===== config.mk =====
export PLATFORM = ihp-sg13g2
export DESIGN_NAME = pe_array_controller_flat
export DESIGN_NICKNAME = d
export VERILOG_FILES = /design/src/rtl/pe_array_controller_if.sv /design/src/rtl/pe_array_controller.sv /design/src/flat_wrapper.sv
export SDC_FILE = /design/constraint.sdc
export NUM_CORES = 1
export LEC_CHECK = 0
export BUFFER_PORTS_ARGS = -buffer_cell sg13g2_buf_2
export CAP_MARGIN = 20
export CORE_MARGIN = 22
export CORE_UTILIZATION = 56
export CTS_CLUSTER_DIAMETER = 150
export CTS_CLUSTER_SIZE = 6
export DETAILED_ROUTE_END_ITERATION = 6
export MAX_ROUTING_LAYER = Metal4
export PLACE_DENSITY = 0.8
export REMOVE_ABC_BUFFERS = 1
export SETUP_SLACK_MARGIN = 0.1
export SYNTH_ARGS = -nofsm -noshare
export SYNTH_HDL_FRONTEND = slang
export SYNTH_SLANG_ARGS = --single-unit

===== constraint.sdc =====
create_clock -name clk_i -period 2.4 [get_ports clk_i]
set_input_delay 0.24 -clock clk_i [delete_from_list [all_inputs] [get_ports clk_i]]
set_output_delay 0.24 -clock clk_i [all_outputs]
set_load 0.02 [all_outputs]

===== src/rtl/pe_array_controller_if.sv =====
// Handshake and control bundle between the PE array controller, its upstream
// filter/ifmap buffers and the row-stationary PE array.
interface pe_array_controller_if #(
    parameter int unsigned NUM_ROWS  = 3,
    parameter int unsigned NUM_DIAGS = 5,
    parameter int unsigned OUT_CNT_W = 8
);
    logic                 start_i;
    logic [OUT_CNT_W-1:0] num_outputs_i;
    logic                 filter_valid_i;
    logic                 filter_ready_o;
    logic                 ifmap_valid_i;
    logic                 ifmap_ready_o;
    logic [NUM_ROWS-1:0]  read_new_filter_val_o;
    logic [NUM_DIAGS-1:0] read_new_ifmap_val_o;
    logic [NUM_DIAGS-1:0] start_conv_o;
    logic                 psum_valid_i;
    logic [OUT_CNT_W-1:0] psum_idx_o;
    logic                 busy_o;
    logic                 done_o;
    logic                 error_o;

    // Controller side
    modport master (
        input  start_i, num_outputs_i, filter_valid_i, ifmap_valid_i, psum_valid_i,
        output filter_ready_o, ifmap_ready_o, read_new_filter_val_o,
               read_new_ifmap_val_o, start_conv_o, psum_idx_o, busy_o, done_o, error_o
    );

    // Host / buffers / PE array side
    modport slave (
        output start_i, num_outputs_i, filter_valid_i, ifmap_valid_i, psum_valid_i,
        input  filter_ready_o, ifmap_ready_o, read_new_filter_val_o,
               read_new_ifmap_val_o, start_conv_o, psum_idx_o, busy_o, done_o, error_o
    );
endinterface


===== src/rtl/pe_array_controller.sv =====
// Sequencer for a row-stationary PE array: loads filter rows, primes ifmap
// scratchpads, then issues one start per output and checks the psum latency.
module pe_array_controller #(
    parameter int unsigned FILTER_W  = 3,
    parameter int unsigned NUM_ROWS  = 3,
    parameter int unsigned NUM_DIAGS = 5,
    parameter int unsigned OUT_CNT_W = 8
) (
    input  logic                  clk_i,
    input  logic                  rstn_i,
    pe_array_controller_if.master bus
);
    localparam int unsigned ROW_W    = (NUM_ROWS > 1) ? $clog2(NUM_ROWS) : 1;
    localparam int unsigned ELEM_W   = (FILTER_W > 1) ? $clog2(FILTER_W) : 1;
    localparam int unsigned PSUM_LAT = FILTER_W + 2;
    localparam int unsigned WAIT_W   = $clog2(PSUM_LAT + 1);

    typedef enum logic [2:0] {
        IDLE,
        LOAD_FILTER,
        PRIME,
        CONV,
        SHIFT,
        DONE
    } state_e;

    state_e               state_q, state_d;
    logic [OUT_CNT_W-1:0] n_q;
    logic [OUT_CNT_W-1:0] out_cnt_q;
    logic [OUT_CNT_W-1:0] psum_idx_q;
    logic [ROW_W-1:0]     row_q;
    logic [ELEM_W-1:0]    elem_q;
    logic [WAIT_W-1:0]    wait_q;
    logic                 error_q;

    logic                 filter_ready, ifmap_ready, busy, done;
    logic [NUM_ROWS-1:0]  rd_filter;
    logic [NUM_DIAGS-1:0] rd_ifmap, start_conv;
    logic                 start_ok, filter_xfer, prime_xfer, psum_ok, psum_bad;

    logic elem_last, row_last, out_last, wait_hit;
    assign elem_last = (elem_q == ELEM_W'(FILTER_W - 1));
    assign row_last  = (row_q == ROW_W'(NUM_ROWS - 1));
    assign out_last  = (out_cnt_q == n_q - OUT_CNT_W'(1));
    assign wait_hit  = (wait_q == WAIT_W'(PSUM_LAT));

    always_ff @(posedge clk_i) begin
        if (!rstn_i) state_q <= IDLE;
        else         state_q <= state_d;
    end

    // Next state and handshake-driven enables; everything is held off while reset is low.
    always_comb begin
        state_d      = state_q;
        filter_ready = 1'b0;
        ifmap_ready  = 1'b0;
        rd_filter    = '0;
        rd_ifmap     = '0;
        start_conv   = '0;
        busy         = 1'b0;
        done         = 1'b0;
        start_ok     = 1'b0;
        filter_xfer  = 1'b0;
        prime_xfer   = 1'b0;
        psum_ok      = 1'b0;
        psum_bad     = 1'b0;
        if (rstn_i) begin
            busy = (state_q != IDLE);
            unique case (state_q)
                IDLE: begin
                    if (bus.start_i) begin
                        start_ok = 1'b1;
                        state_d  = (bus.num_outputs_i == '0) ? DONE : LOAD_FILTER;
                    end
                end
                LOAD_FILTER: begin
                    filter_ready = 1'b1;
                    if (bus.filter_valid_i) begin
                        filter_xfer = 1'b1;
                        rd_filter   = NUM_ROWS'(1) << row_q;
                        if (elem_last && row_last) state_d = PRIME;
                    end
                end
                PRIME: begin
                    ifmap_ready = 1'b1;
                    if (bus.ifmap_valid_i) begin
                        prime_xfer = 1'b1;
                        rd_ifmap   = '1;
                        if (elem_last) begin
                            start_conv = '1;
                            state_d    = CONV;
                        end
                    end
                end
                CONV: begin
                    // psum must land exactly PSUM_LAT cycles after start; anything else is fatal
                    if (wait_hit) begin
                        if (bus.psum_valid_i) begin
                            psum_ok = 1'b1;
                            state_d = out_last ? DONE : SHIFT;
                        end else begin
                            psum_bad = 1'b1;
                            state_d  = DONE;
                        end
                    end else if (bus.psum_valid_i) begin
                        psum_bad = 1'b1;
                        state_d  = DONE;
                    end
                end
                SHIFT: begin
                    ifmap_ready = 1'b1;
                    if (bus.ifmap_valid_i) begin
                        rd_ifmap   = '1;
                        start_conv = '1;
                        state_d    = CONV;
                    end
                end
                DONE: begin
                    done    = 1'b1;
                    state_d = IDLE;
                end
                default: state_d = IDLE;
            endcase
        end
    end

    // Pass counters, psum index and sticky error.
    always_ff @(posedge clk_i) begin
        if (!rstn_i) begin
            n_q        <= '0;
            out_cnt_q  <= '0;
            psum_idx_q <= '0;
            row_q      <= '0;
            elem_q     <= '0;
            wait_q     <= '0;
            error_q    <= 1'b0;
        end else begin
            wait_q <= (state_q == CONV) ? wait_q + WAIT_W'(1) : WAIT_W'(1);
            if (start_ok) begin
                n_q     <= bus.num_outputs_i;
                error_q <= 1'b0;
                row_q   <= '0;
                elem_q  <= '0;
            end
            if (filter_xfer || prime_xfer) begin
                if (elem_last) begin
                    elem_q <= '0;
                    if (filter_xfer) row_q <= row_q + ROW_W'(1);
                end else begin
                    elem_q <= elem_q + ELEM_W'(1);
                end
            end
            if (prime_xfer && elem_last) out_cnt_q <= '0;
            if (psum_ok) begin
                psum_idx_q <= out_cnt_q;
                if (!out_last) out_cnt_q <= out_cnt_q + OUT_CNT_W'(1);
            end
            if (psum_bad) error_q <= 1'b1;
        end
    end

    assign bus.filter_ready_o        = filter_ready;
    assign bus.ifmap_ready_o         = ifmap_ready;
    assign bus.read_new_filter_val_o = rd_filter;
    assign bus.read_new_ifmap_val_o  = rd_ifmap;
    assign bus.start_conv_o          = start_conv;
    assign bus.psum_idx_o            = psum_idx_q;
    assign bus.busy_o                = busy;
    assign bus.done_o                = done;
    assign bus.error_o               = error_q;
endmodule


===== src/flat_wrapper.sv =====
// flat-port wrapper written by rule: the top's interface ports become plain ports
module pe_array_controller_flat 
#(
    parameter int unsigned FILTER_W  = 3,
    parameter int unsigned NUM_ROWS  = 3,
    parameter int unsigned NUM_DIAGS = 5,
    parameter int unsigned OUT_CNT_W = 8
)
  (clk_i, rstn_i, bus_start_i, bus_num_outputs_i, bus_filter_valid_i, bus_ifmap_valid_i, bus_psum_valid_i, bus_filter_ready_o, bus_ifmap_ready_o, bus_read_new_filter_val_o, bus_read_new_ifmap_val_o, bus_start_conv_o, bus_psum_idx_o, bus_busy_o, bus_done_o, bus_error_o);
  pe_array_controller_if #(.NUM_ROWS(NUM_ROWS), .NUM_DIAGS(NUM_DIAGS), .OUT_CNT_W(OUT_CNT_W)) bus_i ();
  input  logic clk_i;
  input  logic rstn_i;
  input wire logic [$bits(bus_i.start_i)-1:0] bus_start_i;
  input wire logic [$bits(bus_i.num_outputs_i)-1:0] bus_num_outputs_i;
  input wire logic [$bits(bus_i.filter_valid_i)-1:0] bus_filter_valid_i;
  input wire logic [$bits(bus_i.ifmap_valid_i)-1:0] bus_ifmap_valid_i;
  input wire logic [$bits(bus_i.psum_valid_i)-1:0] bus_psum_valid_i;
  output wire logic [$bits(bus_i.filter_ready_o)-1:0] bus_filter_ready_o;
  output wire logic [$bits(bus_i.ifmap_ready_o)-1:0] bus_ifmap_ready_o;
  output wire logic [$bits(bus_i.read_new_filter_val_o)-1:0] bus_read_new_filter_val_o;
  output wire logic [$bits(bus_i.read_new_ifmap_val_o)-1:0] bus_read_new_ifmap_val_o;
  output wire logic [$bits(bus_i.start_conv_o)-1:0] bus_start_conv_o;
  output wire logic [$bits(bus_i.psum_idx_o)-1:0] bus_psum_idx_o;
  output wire logic [$bits(bus_i.busy_o)-1:0] bus_busy_o;
  output wire logic [$bits(bus_i.done_o)-1:0] bus_done_o;
  output wire logic [$bits(bus_i.error_o)-1:0] bus_error_o;
  assign bus_i.start_i = bus_start_i;
  assign bus_i.num_outputs_i = bus_num_outputs_i;
  assign bus_i.filter_valid_i = bus_filter_valid_i;
  assign bus_i.ifmap_valid_i = bus_ifmap_valid_i;
  assign bus_i.psum_valid_i = bus_psum_valid_i;
  assign bus_filter_ready_o = bus_i.filter_ready_o;
  assign bus_ifmap_ready_o = bus_i.ifmap_ready_o;
  assign bus_read_new_filter_val_o = bus_i.read_new_filter_val_o;
  assign bus_read_new_ifmap_val_o = bus_i.read_new_ifmap_val_o;
  assign bus_start_conv_o = bus_i.start_conv_o;
  assign bus_psum_idx_o = bus_i.psum_idx_o;
  assign bus_busy_o = bus_i.busy_o;
  assign bus_done_o = bus_i.done_o;
  assign bus_error_o = bus_i.error_o;
  pe_array_controller #(.FILTER_W(FILTER_W), .NUM_ROWS(NUM_ROWS), .NUM_DIAGS(NUM_DIAGS), .OUT_CNT_W(OUT_CNT_W)) u_core (.clk_i(clk_i), .rstn_i(rstn_i), .bus(bus_i));
endmodule

==> results of run 1 <==
worst max-delay path, stage by stage (launching register included):
cell,delay [ps]
dfrbpq_1,240
or4_1,270
o21ai_1,100
nand4_1,150
nor4_2,280
buf_1,220
o21ai_1,130
o21ai_1,110
final timing paths:
check,start,to,cells after the start
setup / recovery,u_core.n_q[0],u_core.out_cnt_q[0],7
hold / removal,bus_num_outputs_i[5],u_core.n_q[5],3
setup reg to reg,u_core.n_q[0],u_core.out_cnt_q[0],7
hold reg to reg,u_core.bus.psum_idx_o[5],u_core.bus.psum_idx_o[5],2
registers in the layout, indices dropped and copies added (netlist names):
register               count
u_core.elem_q              2
u_core.row_q               2
u_core.n_q                 8
u_core.wait_q              3
u_core.bus.psum_idx_o      8
u_core.out_cnt_q           8
u_core.bus.error_o         1
u_core.state_q             3
through the flow:
step                power (uW)  hold slack (ps)  util [%]
floorplan                 1081            273.5         -
global route              1518            179.2     66.52
global placement          1155            281.5     64.26
finish                    1444            192.3     66.52
detailed placement        1167            285.4     64.26
CTS                       1451            182.4     66.52
synth_stat cells:
cell	number
dfrbpq_1	35
o21ai_1	30
nor2_1	28
nand2_1	25
inv_1	22
nand3_1	19
buf_1	16
nor3_1	12
a21oi_1	11
xnor2_1	7
a22oi_1	6
and2_1	6
nor2b_1	6
nand4_1	5
nor4_1	5
xor2_1	5
nand3b_1	4
a221oi_1	3
mux2_1	3
nand2b_1	3
or2_1	3
or4_2	3
buf_8	2
or3_2	2
or4_1	2
a21o_1	1
and3_1	1
and4_1	1
and4_2	1
buf_2	1
inv_2	1
mux2_2	1
nor2_2	1
nor2b_2	1
nor4_2	1
or2_2	1
tiehi	1
area by class of cell:
cell class                      count  area [um^2]  share of cell area, %
Clock buffer                        9        130.6                  2.811
Clock inverter                      5        27.22                 0.5857
Timing Repair Buffer               53        455.4                  9.801
Inverter                           23        127.0                  2.733
Tie cell                           35        254.0                  5.467
Sequential cell                    35         1715                  36.90
Multi-Input combinational cell    197         1938                  41.70
logic make-up after synthesis:
family,share of synthesized area [%]
XOR/XNOR,4.400
multiplexers,1.879
buffers and inverters,7.562
AO/OA/AOI/OAI,12.46
other,0.1833
AND/OR/NAND/NOR,30.20
flip-flops,43.31
power breakdown:
group / internal [uW] / total, uW / switching [uW]
clock: 143 / 283 / 140
combinational: 117 / 277 / 160
sequential: 846 / 884 / 38.3
total: 1110 / 1440 / 338
per-layer routing:
| layer | vias up | track usage [%] | part of all wire (%) | routed length [um] |
|---|---|---|---|---|
| Metal4 | 0 | 0 | 2.9 | 215 |
| Metal3 | 38 | 9.031 | 38 | 2858 |
| Metal5 | - | - | 0 | 0 |
| Metal2 | 874 | 19.88 | 59 | 4393 |
| Metal1 | 1093 | - | - | - |
==> out/metrics.yaml, run 1 <==
placement:
  gp_congestion: 0.5989
  dpl_cell_area_mm2: 0.004489
  io_buffers: 39
  place_ws_ps: 727.1
  dp.cells: 343
  dpl.hpwl_mm: 5.930
synthesis:
  synth_seq_area_share_pct: 43.31
  synth_cell_types: 37
  synthesis.area_mm2: 0.003959
  yosys.area.top_type: "dfrbpq_1"
  synthTopCellsByArea: "dfrbpq_1 43%, o21ai_1 6.9%, nor2_1 5.1%, nand2_1 4.6%, nand3_1 4.4%"
  syn_inst: 275
  syn_area_per_cell_um2: 14.40
  yosys_warnings: 1
  synth_top_area_share_pct: 43.31
  ys_ff_latch: 35
worst_setup_path:
  cp.required_ps: 2490
  reg2reg_slack_ps: 760
  cp_data_arrival_time_ps: 1740
  cp_max_fo: 8
  cp-start-kind: "flop"
  crit_type: "reg -> reg"
  endpoint_kind: "flop"
sta:
  tightest_slew_ps: 363.4
  drv_fanout: 0
  skew_ps: 6.850
  slew_headroom_pct: 85.51
  fin_crit_ps: 1642
  rsz0062_at_grt: "false"
  setup_tns_ps: 0
  max_freq_mhz: 608.8
  drv_slew: 0
  worst_slack_ps: 757.5
  fin_crit_sh_pct: 68.44
  hold_viol_final: 0
  setup_viol: 0
cts:
  cts_setup_buffers: 0
  ctsResizeCount: 0
  cts-root-buf: "buf_4"
  cts_max_level: 3
  clk_pin_slew_ps: 40
  cts_buffer_depth: 2
  clock-sinks: 35
  cts_tree: "built"
  hold_buffers: 0
  clock_latency_ps: 230
  numCtsBuffers: 9
routing:
  avgViaCountPerCell: 5.616
  drtPass1Iterations: 4
  routed_wl_mm: 7.467
  ant_nets: 0
  drc: 0
  drt_iter0_drc: 167
  via_count: 2005
  drt-wirelength-per-cell_um: 20.92
finish:
  num_antenna_cells: 0
  final_common_cell: "buf_2"
  finalInstanceArea_mm2: 0.004647
  nFillCells: 381
  nNetsFinal: 368
  syn_to_final_growth_pct: 17.37
  drive_gt1_share_pct: 16.81
  mostFrequentLayoutCells: "39 x buf_2, 35 x dfrbpq_1, 35 x tiehi"
  finalNonFillerCells: 357
grt:
  grt_max_degree: 9
  overflow: 0
  grt_first_pass_wirelength_mm: 12.28
  gr-usage-all-layers_pct: 9.576
  grt_pass1_vias: 2044
  antenna_found_initial: 0
outcome:
  outcome: "complete, no violations"
power:
  vdd_drop_max_mv: 3.433
  cellLeakagePower_uw: 0.1628
  p_per_area_mw_per_mm2: 310.7
floorplan:
  num_tap_cells: 0
  num_io_pins: 40
  die_w_um: 128.1
  fp.dieArea_mm2: 0.01640
  start_util_pct: 56.68
  coreArea_mm2: 0.006985
  die_h_um: 128.1
  rows: 22
hold_path:
  hp-class: "in -> reg"
run:
  max_cap_violations: 0
Power figures use the tool's default switching activity.
==> run 2: changes to the inputs <==
--- a/config.mk
+++ b/config.mk
@@ -8,12 +8,12 @@
 export BUFFER_PORTS_ARGS = -buffer_cell sg13g2_buf_2
 export CAP_MARGIN = 20
 export CORE_MARGIN = 22
-export CORE_UTILIZATION = 56
+export CORE_UTILIZATION = 51
 export CTS_CLUSTER_DIAMETER = 150
 export CTS_CLUSTER_SIZE = 6
 export DETAILED_ROUTE_END_ITERATION = 6
 export MAX_ROUTING_LAYER = Metal4
-export PLACE_DENSITY = 0.8
+export PLACE_DENSITY = 0.77
 export REMOVE_ABC_BUFFERS = 1
 export SETUP_SLACK_MARGIN = 0.1
 export SYNTH_ARGS = -nofsm -noshare
==> constraint.sdc (replaced) <==
create_clock -name clk_i -period 1.35 [get_ports clk_i]
set_input_delay 0.135 -clock clk_i [delete_from_list [all_inputs] [get_ports clk_i]]
set_output_delay 0.135 -clock clk_i [all_outputs]
set_load 0.02 [all_outputs]
==> run 2 against run 1 <==
  * Global-route usage fell by 0.66 points
  * Non-clock buffer count up 38
  * Combinational power increased by 150%
  * Sequential cell count unchanged
  * Total power is 92% higher
  * Via count grew 9.4%
  * Die area is 6.4% higher
  * Sequential power grew 79%
  * Critical endpoint unchanged
  * The flow now finishes with violations (setup timing)
  * Highest routed layer unchanged
  * Utilization grew 2.9 points
==> out/metrics.yaml, run 2 (same netlist as run 1, synthesis figures left out) <==
routing:
  drt-wirelength-per-cell_um: 20.85  # -0.32%
  ant_nets: 0  # unchanged
  drtPass1Iterations: 4  # unchanged
  wl_metal2_mm: 4.848  # +10%
  wl_metal4_um: 291  # +35%
  via_count: 2194  # +9.4%
  avgViaCountPerCell: 5.554  # -1.1%
  drt_iter0_drc: 87  # -48%
  routed_wl_mm: 8.235  # +10%
  dr_wl_metal3_mm: 3.094  # +8.3%
  drc: 0  # unchanged
sta:
  hold_viol_final: 0  # unchanged
  setup_viol: 4  # +4
  setup_tns_ps: -67.09  # -67.09 ps
  slew_headroom_pct: 92.03  # +6.5 points
  rsz0062_at_grt: "true"
  fin_crit_sh_pct: 102.3  # +34 points
  fin_crit_ps: 1382  # -260.8 ps
  drv_fanout: 0  # unchanged
  holdWs_ps: 89.04  # -103.2 ps
  skew_ps: 7.796  # +0.9464 ps
  max_freq_mhz: 723.8  # +19%
  drv_slew: 0  # unchanged
  tightest_slew_ps: 199.9  # -163.5 ps
  worst_slack_ps: -31.64  # -789.2 ps
cts:
  hold_buffers: 0  # unchanged
  clock-sinks: 35  # unchanged
  numCtsBuffers: 9  # unchanged
  cts_tree: "built"
  cts_buffer_depth: 2  # unchanged
  cts-root-buf: "buf_4"
  clock_latency_ps: 230  # about the same
  cts_max_level: 3  # unchanged
  clk_pin_slew_ps: 40  # about the same
worst_setup_path:
  critPathMaxStageDelay_ps: 210  # -70 ps
  crit_family: "simple AND/OR/NAND/NOR gates"
  path_depth: 9  # +2
  crit_buf_inv: 3  # +2
  crit_type: "reg -> reg"
  r2r-start: "u_core.n_q[1]"
  reg2reg_slack_ps: -30  # -790 ps
  r2r_cells: 9  # +2
  endpoint_kind: "flop"
  setup.worst_path.start: "u_core.n_q[1]"
  crit_chain: "nor4_2 -> buf_2 -> and4_2 -> nor3_2 -> nor4_2 -> buf_4 -> buf_8 -> o21ai_1 -> o21ai_1"
  worstSetupEndpoint: "u_core.out_cnt_q[0]"
  cp_data_arrival_time_ps: 1470  # -270 ps
  r2r_end: "u_core.out_cnt_q[0]"
  crit_slowest_cell: "dfrbpq_2"
  cp-start-kind: "flop"
  cp_max_fo: 6  # -2
  cp.required_ps: 1440  # -1050 ps
floorplan:
  num_tap_cells: 0  # unchanged
  coreArea_mm2: 0.007637  # +9.3%
  die_h_um: 132.1  # +3.1%
  rows: 23  # +4.5%
  die_w_um: 132.1  # +3.1%
  fp.dieArea_mm2: 0.01745  # +6.4%
  num_io_pins: 40  # unchanged
  start_util_pct: 51.84  # -4.8 points
outcome:
  outcome: "complete, but fails checks"
  violations: "setup timing"
grt:
  grt_first_pass_wirelength_mm: 12.68  # +3.3%
  antenna_found_initial: 0  # unchanged
  grt_max_degree: 9  # unchanged
  overflow: 0  # unchanged
  grt_pass1_vias: 2098  # +2.6%
  gr-usage-all-layers_pct: 8.912  # -0.66 points
power:
  p_per_area_mw_per_mm2: 521.5  # +68%
  vdd_drop_max_mv: 6.945  # +100%
  power_uw: 2766  # +92%
  cellLeakagePower_uw: 0.1745  # +7.1%
placement:
  dpl.hpwl_mm: 6.230  # +5.1%
  place_ws_ps: -47.19  # -774.2 ps
  io_buffers: 39  # unchanged
  dp.cells: 365  # +6.4%
  gp_congestion: 0.6805  # +14%
finish:
  nNetsFinal: 406  # +10%
  final_common_cell: "buf_2"
  finalNonFillerCells: 395  # +11%
  mostFrequentLayoutCells: "38 x buf_2, 35 x buf_1, 35 x tiehi"
  num_antenna_cells: 0  # unchanged
  drive_gt1_share_pct: 26.58  # +9.8 points
  syn_to_final_growth_pct: 33.96
run:
  max_cap_violations: 0  # unchanged
hold_path:
  hp-class: "in -> reg"
[run 2: worst min-delay path by stage]
stage                                         from                       end  slack, ps  cells after the start
after floorplan                             rstn_i  u_core.bus.psum_idx_o[0]        240                      2
after CTS                     bus_num_outputs_i[3]             u_core.n_q[3]         80                      3
after global routing          bus_num_outputs_i[2]             u_core.n_q[2]         80                      3
after global placement    u_core.bus.psum_idx_o[6]  u_core.bus.psum_idx_o[6]        280                      2
after detailed placement  u_core.bus.psum_idx_o[4]  u_core.bus.psum_idx_o[4]        280                      2
final                         bus_num_outputs_i[3]             u_core.n_q[3]         90                      3
[run 2: metal layers]
metal / track usage, % / up-vias / part of all wire, %
Metal3: 8.821 / 62 / 38
Metal2: 17.95 / 960 / 59
Metal5: - / - / 0
Metal4: 0 / 0 / 3.5
Metal1: - / 1172 / -
[run 2: worst min-delay path, stage by stage]
cell and delay [ps]:
buf_2 60, inv_1 30, o21ai_1 50
[run 2: layout make-up]
type | count | area (um^2)
clock buffer | 9 | 130.6
clock inverter | 5 | 27.22
fill | 409 | 2333
inverter | 23 | 132.5
multi-input combinational | 197 | 2025
sequential | 35 | 1729
tie | 35 | 254.0
timing repair buffer | 91 | 1005
[run 2: through the flow]
step,instance area (um^2),utilization [%]
finish,5303,69.45
global route,5303,69.45
CTS,4957,64.91
detailed placement,4656,60.96
global placement,4656,60.96
floorplan,4033,-
[run 2: repair_timing]
action	CTS	global route
setup endpoints to repair	24	34
hold endpoints to repair	0	0
pin swaps	18	7
gates cloned	0	0
setup buffers	6	10
resized for setup	20	34
[run 2: where the power goes]
group | switching (uW) | total [uW] | internal [uW]
Sequential | 69.9 | 1580 | 1510
Clock | 249 | 504 | 255
Combinational | 335 | 680 | 345
==> run 3: changes to the inputs <==
==> constraint.sdc (replaced) <==
create_clock -name clk_i -period 1.35 [get_ports clk_i]
set_input_delay 0.135 -clock clk_i [delete_from_list [all_inputs] [get_ports clk_i]]
set_output_delay 0.135 -clock clk_i [all_outputs]
set_load 0.05 [all_outputs]
==> run 3 against run 2 <==
  * The run now ends clean
  * Final cell count grew 1.0%
  * Global-route usage grew 0.18 points
  * Sequential share of layout area shrank 0.53 points
  * Wire length grew 2.5%
  * Critical path type unchanged
  * Critical endpoint is now u_core.out_cnt_q[6]
  * Highest routed layer unchanged
==> out/metrics.yaml, run 3 (same netlist as run 1, synthesis figures left out) <==
grt:
  gr-usage-all-layers_pct: 9.089  # +0.18 points
  grt_first_pass_wirelength_mm: 12.69  # about the same
  grt_max_degree: 9  # unchanged
  antenna_found_initial: 0  # unchanged
  overflow: 0  # unchanged
  grt_pass1_vias: 2081  # -0.81%
sta:
  slew_headroom_pct: 91.78  # -0.25 points
  worst_slack_ps: 25.40  # +57.04 ps
  drv_fanout: 0  # unchanged
  rsz0062_at_grt: "true"
  drv_slew: 0  # unchanged
  tightest_slew_ps: 206.1  # +6.165 ps
  setup_viol: 0  # -4
  fin_crit_sh_pct: 98.12  # -4.2 points
  fin_crit_ps: 1325  # -57.04 ps
  skew_ps: 6.037  # -1.759 ps
  hold_viol_final: 0  # unchanged
  max_freq_mhz: 754.9  # +4.3%
routing:
  avgViaCountPerCell: 5.501  # -0.96%
  via_count: 2195  # +0.046%
  wl_metal2_mm: 4.988  # +2.9%
  wl_metal4_um: 322  # +11%
  drt_iter0_drc: 219  # +150%
  drtPass1Iterations: 4  # unchanged
  ant_nets: 0  # unchanged
  routed_wl_mm: 8.443  # +2.5%
  dr_wl_metal3_mm: 3.132  # +1.2%
  top_layer: "Metal4"
  drc: 0  # unchanged
  drt-wirelength-per-cell_um: 21.16  # +1.5%
floorplan:
  num_tap_cells: 0  # unchanged
  die_w_um: 132.1  # unchanged
  rows: 23  # unchanged
  num_io_pins: 40  # unchanged
  start_util_pct: 51.84  # unchanged
  fp.dieArea_mm2: 0.01745  # unchanged
  coreArea_mm2: 0.007637  # unchanged
  die_h_um: 132.1  # unchanged
cts:
  numCtsBuffers: 9  # unchanged
  cts_tree: "built"
  clock-sinks: 35  # unchanged
  clock_latency_ps: 230  # about the same
  cts-root-buf: "buf_4"
  cts_buffer_depth: 2  # unchanged
  cts_max_level: 3  # unchanged
  clk_pin_slew_ps: 40  # about the same
  hold_buffers: 0  # unchanged
worst_setup_path:
  r2r-start: "u_core.n_q[1]"
  endpoint_kind: "flop"
  crit_slowest_cell: "dfrbpq_2"
  critPathMaxStageDelay_ps: 210  # about the same
  crit_chain: "nor4_2 -> buf_2 -> and4_2 -> nor3_2 -> nor4_2 -> buf_2 -> buf_1 -> nor3_2 -> mux2_1"
  reg2reg_slack_ps: 30  # +60 ps
  crit_type: "reg -> reg"
  cp-start-kind: "flop"
  cp_max_fo: 6  # unchanged
  r2r_end: "u_core.out_cnt_q[6]"
  cp_data_arrival_time_ps: 1430  # -40 ps
  crit_family: "simple AND/OR/NAND/NOR gates"
  r2r_cells: 9  # unchanged
  crit_buf_inv: 3  # unchanged
  cp.required_ps: 1460  # +20 ps
placement:
  gp_congestion: 0.6821  # +0.24%
  place_ws_ps: -41.52  # +5.678 ps
  dpl.hpwl_mm: 6.037  # -3.1%
  io_buffers: 39  # unchanged
  dpl_cell_area_mm2: 0.004648  # -0.16%
finish:
  final_common_cell: "buf_1"
  nNetsFinal: 410  # +0.99%
  finalInstanceArea_mm2: 0.005385  # +1.5%
  mostFrequentLayoutCells: "37 x buf_1, 35 x buf_2, 35 x tiehi"
  num_antenna_cells: 0  # unchanged
  syn_to_final_growth_pct: 36.02
  drive_gt1_share_pct: 27.07  # +0.49 points
hold_path:
  worstHoldEndpoint: "u_core.n_q[4]"
  worstHoldPathCells: 3  # unchanged
  hp-start: "bus_num_outputs_i[4]"
  hp-class: "in -> reg"
power:
  p_per_area_mw_per_mm2: 534.4  # +2.5%
  cellLeakagePower_uw: 0.1767  # +1.3%
  vdd_drop_max_mv: 6.799  # -2.1%
outcome:
  outcome: "complete, no violations"
run:
  max_cap_violations: 0  # unchanged
[run 3: cell count changes in the layout (fill, tap and decap cells not counted), moves of 2 or more]
cell,previous run,this run
buf_4,11,15
nor2b_2,2,4
nor2b_1,5,3
buf_1,35,37
buf_2,38,35
[run 3: final cells by class]
class / count / area (um^2)
clock buffer: 9 / 130.6
clock inverter: 5 / 27.22
fill: 378 / 2252
inverter: 23 / 130.6
multi-input combinational: 197 / 2041
sequential: 35 / 1727
tie: 35 / 254.0
timing repair buffer: 95 / 1074
[run 3: power breakdown]
group | internal, uW | switching [uW]
Clock | 255 | 255
Combinational | 390 | 409
Sequential | 1510 | 57.0
Total | 2160 | 721
[run 3: through the flow]
stage / setup TNS, ps / hold WS, ps / util (%) / power [uW] / cells
2_1_floorplan: -8555 / 238.1 / - / 1958 / 290
3_3_place_gp: -5.548 / 276.7 / 60.87 / 2129 / 364
3_5_place_dp: -93.24 / 279.6 / 60.87 / 2142 / 364
4_1_cts: 0 / 72.78 / 67.57 / 2763 / 389
5_1_grt: -271.0 / 68.06 / 70.52 / 3003 / 399
6_report: 0 / 88.64 / 70.52 / 2878 / 399
[run 3: worst min-delay path, cell delays in order]
cell,delay (ps)
buf_2,60
inv_1,30
o21ai_1,50
[run 3: repair_timing]
action / CTS / global route
cloned: 0 / 0
gates resized for setup: 45 / 24
pin swaps: 18 / 17
setup buffers: 11 / 10
setup endpoints to repair: 23 / 33
[run 3: layer usage]
metal | vias to the layer above | global-route usage (%)
Metal1 | 1175 | -
Metal2 | 940 | 18.37
Metal3 | 80 | 8.942
Metal4 | 0 | 0
Metal5 | - | -
[run 3: worst max path at each step]
stage                                  from             endpoint  slack [ps]  cells after the start
after floorplan           u_core.state_q[1]  bus_start_conv_o[0]        -800                      4
after global placement        u_core.n_q[0]  u_core.out_cnt_q[6]          -6                      9
after detailed placement      u_core.n_q[0]  u_core.out_cnt_q[1]         -40                      8
after CTS                     u_core.n_q[3]  u_core.out_cnt_q[1]          30                      9
after global routing          u_core.n_q[1]  u_core.out_cnt_q[1]         -70                     10
final                         u_core.n_q[1]  u_core.out_cnt_q[6]          30                      9
